==> src/rtl/uart_tx_arbiter.sv <==
// Frame-level round-robin arbiter sharing one UART serializer among NUM_REQ byte streams.
// An owner keeps the serializer until its last byte has left the line, or until it stalls too long.
module uart_tx_arbiter #(
  parameter int unsigned NUM_REQ = 4,
  parameter int unsigned TIMEOUT = 65535
) (
  input  logic                   clk,
  input  logic                   rst,
  input  logic [NUM_REQ-1:0]     req_valid,
  input  logic [8*NUM_REQ-1:0]   req_data,
  input  logic [NUM_REQ-1:0]     req_last,
  output logic [NUM_REQ-1:0]     req_ready,
  output logic                   tx_start,
  output logic [7:0]             tx_data,
  input  logic                   tx_busy,
  output logic [NUM_REQ-1:0]     grant,
  output logic                   frame_done,
  output logic                   timeout_err
);

  localparam int unsigned IDX_W = (NUM_REQ > 1) ? $clog2(NUM_REQ) : 1;
  localparam int unsigned CNT_W = 16;
  localparam logic [CNT_W-1:0]   CNT_LIMIT = CNT_W'(TIMEOUT - 1);
  localparam logic [IDX_W-1:0]   LAST_IDX  = IDX_W'(NUM_REQ - 1);
  localparam logic [NUM_REQ-1:0] ONE_HOT0  = {{(NUM_REQ-1){1'b0}}, 1'b1};

  typedef enum logic [1:0] {
    S_IDLE      = 2'd0,
    S_LOAD      = 2'd1,
    S_WAIT_BUSY = 2'd2,
    S_WAIT_DONE = 2'd3
  } state_t;

  state_t               r_state;
  state_t               w_state_nxt;
  logic [IDX_W-1:0]     r_ptr, w_ptr;
  logic [IDX_W-1:0]     r_owner, w_owner;
  logic [CNT_W-1:0]     r_cnt, w_cnt;
  logic                 r_last, w_last;
  logic [NUM_REQ-1:0]   r_grant, w_grant;
  logic [NUM_REQ-1:0]   r_req_ready, w_req_ready;
  logic                 r_tx_start, w_tx_start;
  logic [7:0]           r_tx_data, w_tx_data;
  logic                 r_frame_done, w_frame_done;
  logic                 r_timeout_err, w_timeout_err;

  logic                 w_arb_found;
  logic [IDX_W-1:0]     w_arb_idx;
  int unsigned          w_scan;
  logic [IDX_W-1:0]     w_owner_inc;
  logic [7:0]           w_owner_byte;
  logic                 w_accept;
  logic                 w_expire;

  assign grant       = r_grant;
  assign req_ready   = r_req_ready;
  assign tx_start    = r_tx_start;
  assign tx_data     = r_tx_data;
  assign frame_done  = r_frame_done;
  assign timeout_err = r_timeout_err;

  // First valid requester at or after r_ptr, wrapping modulo NUM_REQ.
  always_comb begin
    w_arb_found = 1'b0;
    w_arb_idx   = '0;
    w_scan      = 0;
    for (int unsigned i = 0; i < NUM_REQ; i++) begin
      w_scan = 32'(r_ptr) + i;
      if (w_scan >= NUM_REQ) w_scan = w_scan - NUM_REQ;
      if (!w_arb_found && req_valid[IDX_W'(w_scan)]) begin
        w_arb_found = 1'b1;
        w_arb_idx   = IDX_W'(w_scan);
      end
    end
  end

  assign w_owner_inc  = (r_owner == LAST_IDX) ? '0 : r_owner + IDX_W'(1);
  assign w_owner_byte = req_data[{r_owner, 3'b000} +: 8];
  assign w_accept     = (r_state == S_LOAD) && req_valid[r_owner] && !tx_busy;
  assign w_expire     = (r_state == S_LOAD) && !w_accept && (r_cnt == CNT_LIMIT);

  always_ff @(posedge clk or posedge rst) begin
    if (rst) r_state <= S_IDLE;
    else     r_state <= w_state_nxt;
  end

  always_comb begin
    w_state_nxt = r_state;
    case (r_state)
      S_IDLE:      if (w_arb_found) w_state_nxt = S_LOAD;
      S_LOAD: begin
        if (w_accept)      w_state_nxt = S_WAIT_BUSY;
        else if (w_expire) w_state_nxt = S_IDLE;
      end
      S_WAIT_BUSY: if (tx_busy) w_state_nxt = S_WAIT_DONE;
      S_WAIT_DONE: if (!tx_busy) w_state_nxt = r_last ? S_IDLE : S_LOAD;
      default:     w_state_nxt = S_IDLE;
    endcase
  end

  // Next values of the registered outputs and datapath; pulses default low.
  always_comb begin
    w_ptr         = r_ptr;
    w_owner       = r_owner;
    w_cnt         = r_cnt;
    w_last        = r_last;
    w_grant       = r_grant;
    w_tx_data     = r_tx_data;
    w_req_ready   = '0;
    w_tx_start    = 1'b0;
    w_frame_done  = 1'b0;
    w_timeout_err = 1'b0;
    case (r_state)
      S_IDLE: begin
        w_grant = '0;
        if (w_arb_found) begin
          w_owner = w_arb_idx;
          w_grant = ONE_HOT0 << w_arb_idx;
          w_cnt   = '0;
        end
      end
      S_LOAD: begin
        if (w_accept) begin
          w_tx_start  = 1'b1;
          w_tx_data   = w_owner_byte;
          w_req_ready = r_grant;
          w_last      = req_last[r_owner];
          w_cnt       = '0;
        end else if (w_expire) begin
          w_timeout_err = 1'b1;
          w_grant       = '0;
          w_ptr         = w_owner_inc;
          w_cnt         = '0;
        end else if (r_cnt != '1) begin
          w_cnt = r_cnt + CNT_W'(1);
        end
      end
      S_WAIT_BUSY: ;
      S_WAIT_DONE: begin
        if (!tx_busy && r_last) begin
          w_frame_done = 1'b1;
          w_grant      = '0;
          w_ptr        = w_owner_inc;
        end
      end
      default: w_grant = '0;
    endcase
  end

  always_ff @(posedge clk or posedge rst) begin
    if (rst) begin
      r_ptr         <= '0;
      r_owner       <= '0;
      r_cnt         <= '0;
      r_last        <= 1'b0;
      r_grant       <= '0;
      r_req_ready   <= '0;
      r_tx_start    <= 1'b0;
      r_tx_data     <= 8'h00;
      r_frame_done  <= 1'b0;
      r_timeout_err <= 1'b0;
    end else begin
      r_ptr         <= w_ptr;
      r_owner       <= w_owner;
      r_cnt         <= w_cnt;
      r_last        <= w_last;
      r_grant       <= w_grant;
      r_req_ready   <= w_req_ready;
      r_tx_start    <= w_tx_start;
      r_tx_data     <= w_tx_data;
      r_frame_done  <= w_frame_done;
      r_timeout_err <= w_timeout_err;
    end
  end

endmodule

==> config.mk <==
export PLATFORM = ihp-sg13g2
export DESIGN_NAME = uart_tx_arbiter
export DESIGN_NICKNAME = d
export VERILOG_FILES = /design/src/rtl/uart_tx_arbiter.sv
export SDC_FILE = /design/constraint.sdc
export NUM_CORES = 1
export LEC_CHECK = 0
export BUFFER_PORTS_ARGS = -buffer_cell sg13g2_buf_2
export CAP_MARGIN = 15
export CORE_ASPECT_RATIO = 1.75
export CORE_MARGIN = 24
export CORE_UTILIZATION = 48
export CTS_CLUSTER_SIZE = 7
export DETAILED_ROUTE_END_ITERATION = 10
export HOLD_SLACK_MARGIN = 0.02
export PLACE_DENSITY = 0.76
export SLEW_MARGIN = 20
export SYNTH_ARGS = -nofsm -noshare
export SYNTH_HDL_FRONTEND = slang
export SYNTH_SLANG_ARGS = --single-unit
==> constraint.sdc <==
create_clock -name clk -period 1.5 [get_ports clk]
set_clock_uncertainty 0.1 [all_clocks]
set_input_delay 0.15 -clock clk [delete_from_list [all_inputs] [get_ports clk]]
set_output_delay 0.15 -clock clk [all_outputs]
set_load 0.05 [all_outputs]
==> results of run 1 <==
[power by group]
part	internal (W)	switching, W
clock network	0.000232	0.000256
logic	0.000656	0.000776
registers	0.00190	0.000137
total	0.00279	0.00117
[cell usage after synthesis]
cell type	count
and3_1	3
a22oi_1	2
nor2_1	12
nand3_1	7
nor3_1	7
a221oi_1	4
xor2_1	1
nand2b_1	6
nor4_1	6
nor3_2	1
nor2b_1	8
a21o_1	1
a21oi_1	16
mux4_1	9
mux2_1	17
and2_2	1
or2_1	1
nand2_1	6
and4_1	1
or3_1	9
buf_8	1
o21ai_1	15
dfrbpq_1	42
nand4_1	13
buf_1	9
and2_1	11
buf_2	1
or4_1	2
inv_1	14
nor4_2	1
[routing by layer]
layer	up-vias	track usage (%)
Metal1	1079	-
Metal3	65	8.351
Metal2	922	17.29
Metal4	0	0.2588
Metal5	-	0
[through the flow]
| step | std cells | util (%) | TNS (ns) | power [W] |
|---|---|---|---|---|
| finish | 329 | 60.12 | 0 | 0.003959 |
| global route | 329 | 60.12 | 0 | 0.004164 |
| CTS | 328 | 59.95 | 0 | 0.003988 |
| detailed placement | 313 | 58.04 | -0.0003714 | 0.003495 |
| global placement | 313 | 58.04 | 0 | 0.003478 |
| floorplan | 227 | - | 0 | 0.003095 |
[timing repair]
item                                    in CTS  in global routing
setup buffers                                0                  1
pin swaps                                    1                  3
endpoints found under the setup margin       2                  7
[logic make-up after synthesis]
logic type | Yosys count | synth area share, %
AO/OA/AOI/OAI | 38 | 8.862
XOR/XNOR | 1 | 0.3442
buffers and inverters | 25 | 4.131
flip-flops | 42 | 48.80
multiplexers | 26 | 15.45
AND/OR/NAND/NOR | 95 | 22.42
[how the worst min path moves through the flow]
stage,from,endpoint,slack (ns)
6_report,tx_busy,r_state[0]$_DFFE_PP0P_,0.09
5_1_grt,tx_busy,r_state[0]$_DFFE_PP0P_,0.07
4_1_cts,tx_busy,r_state[0]$_DFFE_PP0P_,0.07
2_1_floorplan,r_cnt[11]$_DFFE_PP0P_,r_cnt[11]$_DFFE_PP0P_,0.19
3_5_place_dp,grant[0]$_DFFE_PP0P_,req_ready[0]$_DFF_PP0_,0.18
3_3_place_gp,grant[3]$_DFFE_PP0P_,req_ready[3]$_DFF_PP0_,0.18
[flip-flops by register name, summed over array words and instances (netlist names)]
| register | count |
|---|---|
| grant | 4 |
| r_ptr | 2 |
| tx_data | 8 |
| r_state | 2 |
| req_ready | 4 |
| timeout_err | 1 |
| r_last | 1 |
| r_cnt | 16 |
| r_owner | 2 |
| tx_start | 1 |
| frame_done | 1 |
[layout make-up]
type	instances	area (sq um)
timing repair buffer	98	849.1
sequential	42	2058
inverter	14	76.20
fill	475	3404
clock inverter	6	32.66
multi-input combinational	160	1985
clock buffer	9	130.6
[worst min-delay path, stage by stage]
cell	delay, ns
buf_2	0.09
o21ai_1	0.07
nand3_1	0.04
[layout by cell type, fill, tap and decap left out, types with 8 or more instances in the layout]
master and count:
buf_1 33, dfrbpq_1 42, or3_1 9, nor2_1 12, buf_2 63, o21ai_1 15, nand4_1 13, mux2_1 17
inv_1 20, a21oi_1 16, and2_1 11, nor2b_1 8, mux4_1 9, buf_4 10
==> qor.txt, run 1 <==
DRT Pass-1 Iters - 4
CP delay by family, top - simple AND/OR/NAND/NOR gates
Metal3 wire len - 3.231 mm
Cell area after synthesis - 0.004217 sq mm
Total clock sinks - 42
HPWL Detailed - 7.127 mm
Vias - 2066
Critical Path Fanout Max - 8
Worst Path Required - 1.50 ns
Core Region - 0.008535 sq mm
Starting Density - 49.40%
Top Ports - 62
Site Rows - 32
Crit path time final - 1.405 ns
Metal4 WL - 430 um
Vias in the first global route - 2118
Top sig layer - Metal4
Die area - 0.02044 sq mm
Post-Route WL - 8.690 mm
Placement Setup Slack - -0.0003714 ns
Die Ht - 172.0 um
Startpoint Class - register
Setup slack after layout - 0.09507 ns
Number of tapcells - 0
Pins over their fanout limit - 0
Syn Nets - 270
Buffers on Ports - 61
Post-route ant nets - 0
Antenna cells - 0
Pleak - 236.0 nW
Tightest Pin Transition - 0.3104 ns
R2R Path Start - r_cnt[10]$_DFFE_PP0P_
CTS hold repair buffers - 0
Final setup vio count - 0
Area growth from synthesis to layout - 21.69%
Post-synth top area share - 48.80%
Chip width - 118.9 um
Crit. End Element - register
Total CTS buffers - 9
Min-Delay Path Depth - 3
Ranking of synthesized cells by area - dfrbpq_1 (49%), mux4_1 (8.1%), mux2_1 (7.3%)
Netlist cell types - 30
Rel. slew slack - 87.62%
PwrDens - 771.5 mW/mm^2
CP Class - reg2reg
First-pass GRT wire length - 13.70 mm
Largest net degree at the start of global routing - 9
CP Capture Point - r_cnt[12]$_DFFE_PP0P_
Metal2 wire length - 5.028 mm
Final net count - 368
Synth Register Bits - 42
Gpl congestion - 0.5458
Clock Pin Slew Worst Setup and Hold Paths - 0.04 ns
Vias per cell - 6.280
Critical path arrival - 1.41 ns
Htree depth - 3
Min-Delay Path Class - in2reg
CTS tree - built
Period Utilization, post-route - 93.66%
Avg Synthesized Cell Area - 18.58 sq um
CTS max path bufs - 2
Fraction of layout cells with a size suffix above 1 - 23.40%
Crit path cell chain - nand4_1 > buf_1 > or4_1 > o21ai_1 > and2_2 > buf_8 > a21oi_1
CTS resizes - 0
Status - finished clean
GRT Total Usage - 6.177%
Worst-skew pair later-pin latency - 0.23 ns
Unrepaired setup endpoints after global routing - false
Peak supply drop - 7096 uV
Total gr overflow - 0
Slew Viols, Final - 0
First-iteration detailed-routing DRC count - 170
Design Area, Final - 0.005131 sq mm
Final Hold Fails - 0
Worst reg2reg setup slack - 0.1 ns
Max_cap viols - 0
Initial antenna violation count - 0
DR DRC count - 0
Post-synthesis sequential area ratio - 48.80%
CP bufs+invs - 2
Dpl cell area - 0.004953 sq mm
Synth warn - 1
R2R cell count - 7
Final Hold Slack - 0.08627 ns
R2r endpoint - r_cnt[12]$_DFFE_PP0P_
Yosys top cell by area - dfrbpq_1
Clock root cell - buf_4
Routed length per instance - 26.41 um
Crit. Startpoint - r_cnt[10]$_DFFE_PP0P_
Max incr delay on CP - 0.22 ns
Worst path depth - 7
CP max stage cell - dfrbpq_1
Fmax - 0.7118 GHz
Mapped Cells - 227
Note: power is estimated with default switching activity, not from simulation.
==> inputs of run 2 (changes only) <==
- CORE_UTILIZATION: 48 -> 49
- PLACE_DENSITY: 0.76 -> 0.78
==> run 2 against run 1 <==
  * Hold slack gained 0.0076 ns
  * Highest routed layer unchanged
  * Clock-buffer cell count unchanged
  * Sequential power about the same
  * Wire length up 1.9%
  * Critical endpoint is now grant[2]$_DFFE_PP0P_
==> qor.txt, run 2 (synthesized netlist as in run 1, its figures left out) <==
Combinational Power Share - 35.6% (-0.6 points)
HPWL Detailed - 7.359 mm (+3.3%)
Commonest non-fill, non-tap cells in the layout - buf_2 (67), dfrbpq_1 (42), buf_1 (30)
Critical Path Fanout Max - 5 (-3)
Final Hold Slack - 0.09388 ns (+0.007615 ns)
PwrDens - 766.0 mW/mm^2 (-0.71%)
Core Region - 0.008212 sq mm (-3.8%)
CP Class - reg2reg
Fmax - 0.7025 GHz (-1.3%)
Setup slack after layout - 0.07661 ns (-0.01846 ns)
Total gr overflow - 0 (unchanged)
Post-route ant nets - 0 (unchanged)
Worst-skew pair later-pin latency - 0.22 ns (about the same)
Critical path arrival - 1.43 ns (+0.02 ns)
Htree depth - 3 (unchanged)
Rel. slew slack - 87.39% (-0.24 points)
Clk pwr share - 12.2% (about the same)
CTS resizes - 0 (unchanged)
TNS Setup - 0 ns (unchanged)
Area growth from synthesis to layout - 21.47%
DRT Pass-1 Iters - 4 (unchanged)
Total clock sinks - 42 (unchanged)
CTS tree - built
Top Ports - 62 (unchanged)
Crit. End Element - register
Starting Density - 51.35% (+1.9 points)
Crit path time final - 1.423 ns (+0.01846 ns)
First-pass GRT wire length - 13.60 mm (-0.74%)
Min-Delay Path Class - in2reg
Leading cell type in the layout, fill and taps excluded - buf_2
Internal power - 0.002757 W (-1.2%)
First-iteration detailed-routing DRC count - 174 (+2.4%)
Final Hold Fails - 0 (unchanged)
Vias per cell - 6.182 (-1.5%)
CP max stage cell - dfrbpq_1
Period Utilization, post-route - 94.89% (+1.2 points)
CP bufs+invs - 2 (unchanged)
Post-Route WL - 8.853 mm (+1.9%)
Crit-path most repeated cell - nand4_1
Metal2 wire length - 4.929 mm (-2.0%)
Die area - 0.02017 sq mm (-1.3%)
Largest Register - r_cnt
Metal3 wire len - 3.328 mm (+3.0%)
Placement Setup Slack - -0.02248 ns (-0.02211 ns)
Die Ht - 170.7 um (-0.74%)
Initial antenna violation count - 0 (unchanged)
Largest net degree at the start of global routing - 9 (unchanged)
Sw Pwr - 0.001167 W (-0.18%)
Final net count - 368 (unchanged)
Metal4 WL - 594 um (+38%)
Buffers on Ports - 61 (unchanged)
Routed length per instance - 26.91 um (+1.9%)
Tightest Pin Transition - 0.3163 ns (+0.005945 ns)
Max reg flops - 16 (unchanged)
Max_cap viols - 0 (unchanged)
Status - finished clean
Pins over their fanout limit - 0 (unchanged)
Total power - 0.003924 W (-0.88%)
Final setup vio count - 0 (unchanged)
Peak supply drop - 6799 uV (-4.2%)
Site Rows - 31 (-3.1%)
CTS max path bufs - 2 (unchanged)
Vias in the first global route - 2002 (-5.5%)
Final Util - 62.37% (+2.3 points)
Vias - 2034 (-1.5%)
Flop pwr share - 52.2% (+0.7 points)
Clock Pin Slew Worst Setup and Hold Paths - 0.05 ns (about the same)
Total CTS buffers - 9 (unchanged)
Slew Viols, Final - 0 (unchanged)
CP delay by family, top - simple AND/OR/NAND/NOR gates
Chip width - 118.1 um (-0.61%)
Pleak - 219.0 nW (-7.2%)
Fill cells - 434 (-8.6%)
DR DRC count - 0 (unchanged)
Max incr delay on CP - 0.24 ns (+0.02 ns)
Number of tapcells - 0 (unchanged)
Worst Path Required - 1.51 ns (about the same)
Crit path cell chain - nand4_1 > buf_1 > nor3_1 > nand4_1 > buf_2 > nand2_1 > mux2_1
Gpl congestion - 0.5476 (+0.33%)
Clock root cell - buf_4
Fraction of layout cells with a size suffix above 1 - 24.32% (+0.91 points)
Antenna cells - 0 (unchanged)
Sw Ratio - 29.73% (+0.21 points)
GRT Total Usage - 6.209% (+0.032 points)
Startpoint Class - register
Unrepaired setup endpoints after global routing - false
## run 2: cell count changes in the layout (fill, tap and decap cells not counted)
cell	before	now
buf_2	63	67
buf_1	33	30
buf_8	1	0
## run 2: timing repair
action,in CTS,in global routing
setup endpoints to repair,4,14
pin swaps,1,3
setup buffers,2,3
hold buffers,0,0
## run 2: worst reg2reg max path: stages (launching register included)
cell,delay [ns]
dfrbpq_1,0.24
nand4_1,0.18
buf_1,0.12
nor3_1,0.14
nand4_1,0.14
buf_2,0.12
nand2_1,0.10
mux2_1,0.18
## run 2: final cells by class
class,instances,area [sq um],area share (%)
timing repair buffer,98,840.1,16.40
clock buffer,9,130.6,2.550
sequential,42,2058,40.17
multi-input combinational,160,1985,38.75
inverter,14,76.20,1.488
clock inverter,6,32.66,0.6376
## run 2: metrics by stage
step                area [sq um]  instances
global route                5122        329
finish                      5122        329
floorplan                   4217        227
global placement            4912        309
detailed placement          4912        309
CTS                         5091        326
## run 2: final timing paths
path	to	slack, ns	from	depth (start not counted)
max	grant[2]$_DFFE_PP0P_	0.08	r_cnt[5]$_DFFE_PP0P_	7
min	r_state[0]$_DFFE_PP0P_	0.09	tx_busy	3
max reg2reg	grant[2]$_DFFE_PP0P_	0.08	r_cnt[5]$_DFFE_PP0P_	7
min reg2reg	req_ready[3]$_DFF_PP0_	0.20	grant[3]$_DFFE_PP0P_	1
max in group asynchronous	r_cnt[9]$_DFFE_PP0P_	0.83	rst	4
min in group asynchronous	r_cnt[10]$_DFFE_PP0P_	0.17	rst	3
## run 2: power by group through the flow
stage / Sequential (W) / Clock (W) / Combinational [W]
after global routing: 0.00208 / 0.000542 / 0.00151
after detailed placement: 0.00207 / 0 / 0.00141
after global placement: 0.00206 / 0 / 0.00138
final: 0.00205 / 0.000479 / 0.00140
after CTS: 0.00205 / 0.000496 / 0.00141
after floorplan: 0.00229 / 0 / 0.000808
## run 2: layer usage
metal | track usage (%) | part of all wire [%]
Metal3 | 8.040 | 38
Metal5 | 0 | 0
Metal2 | 17.65 | 56
Metal4 | 0.4490 | 6.7
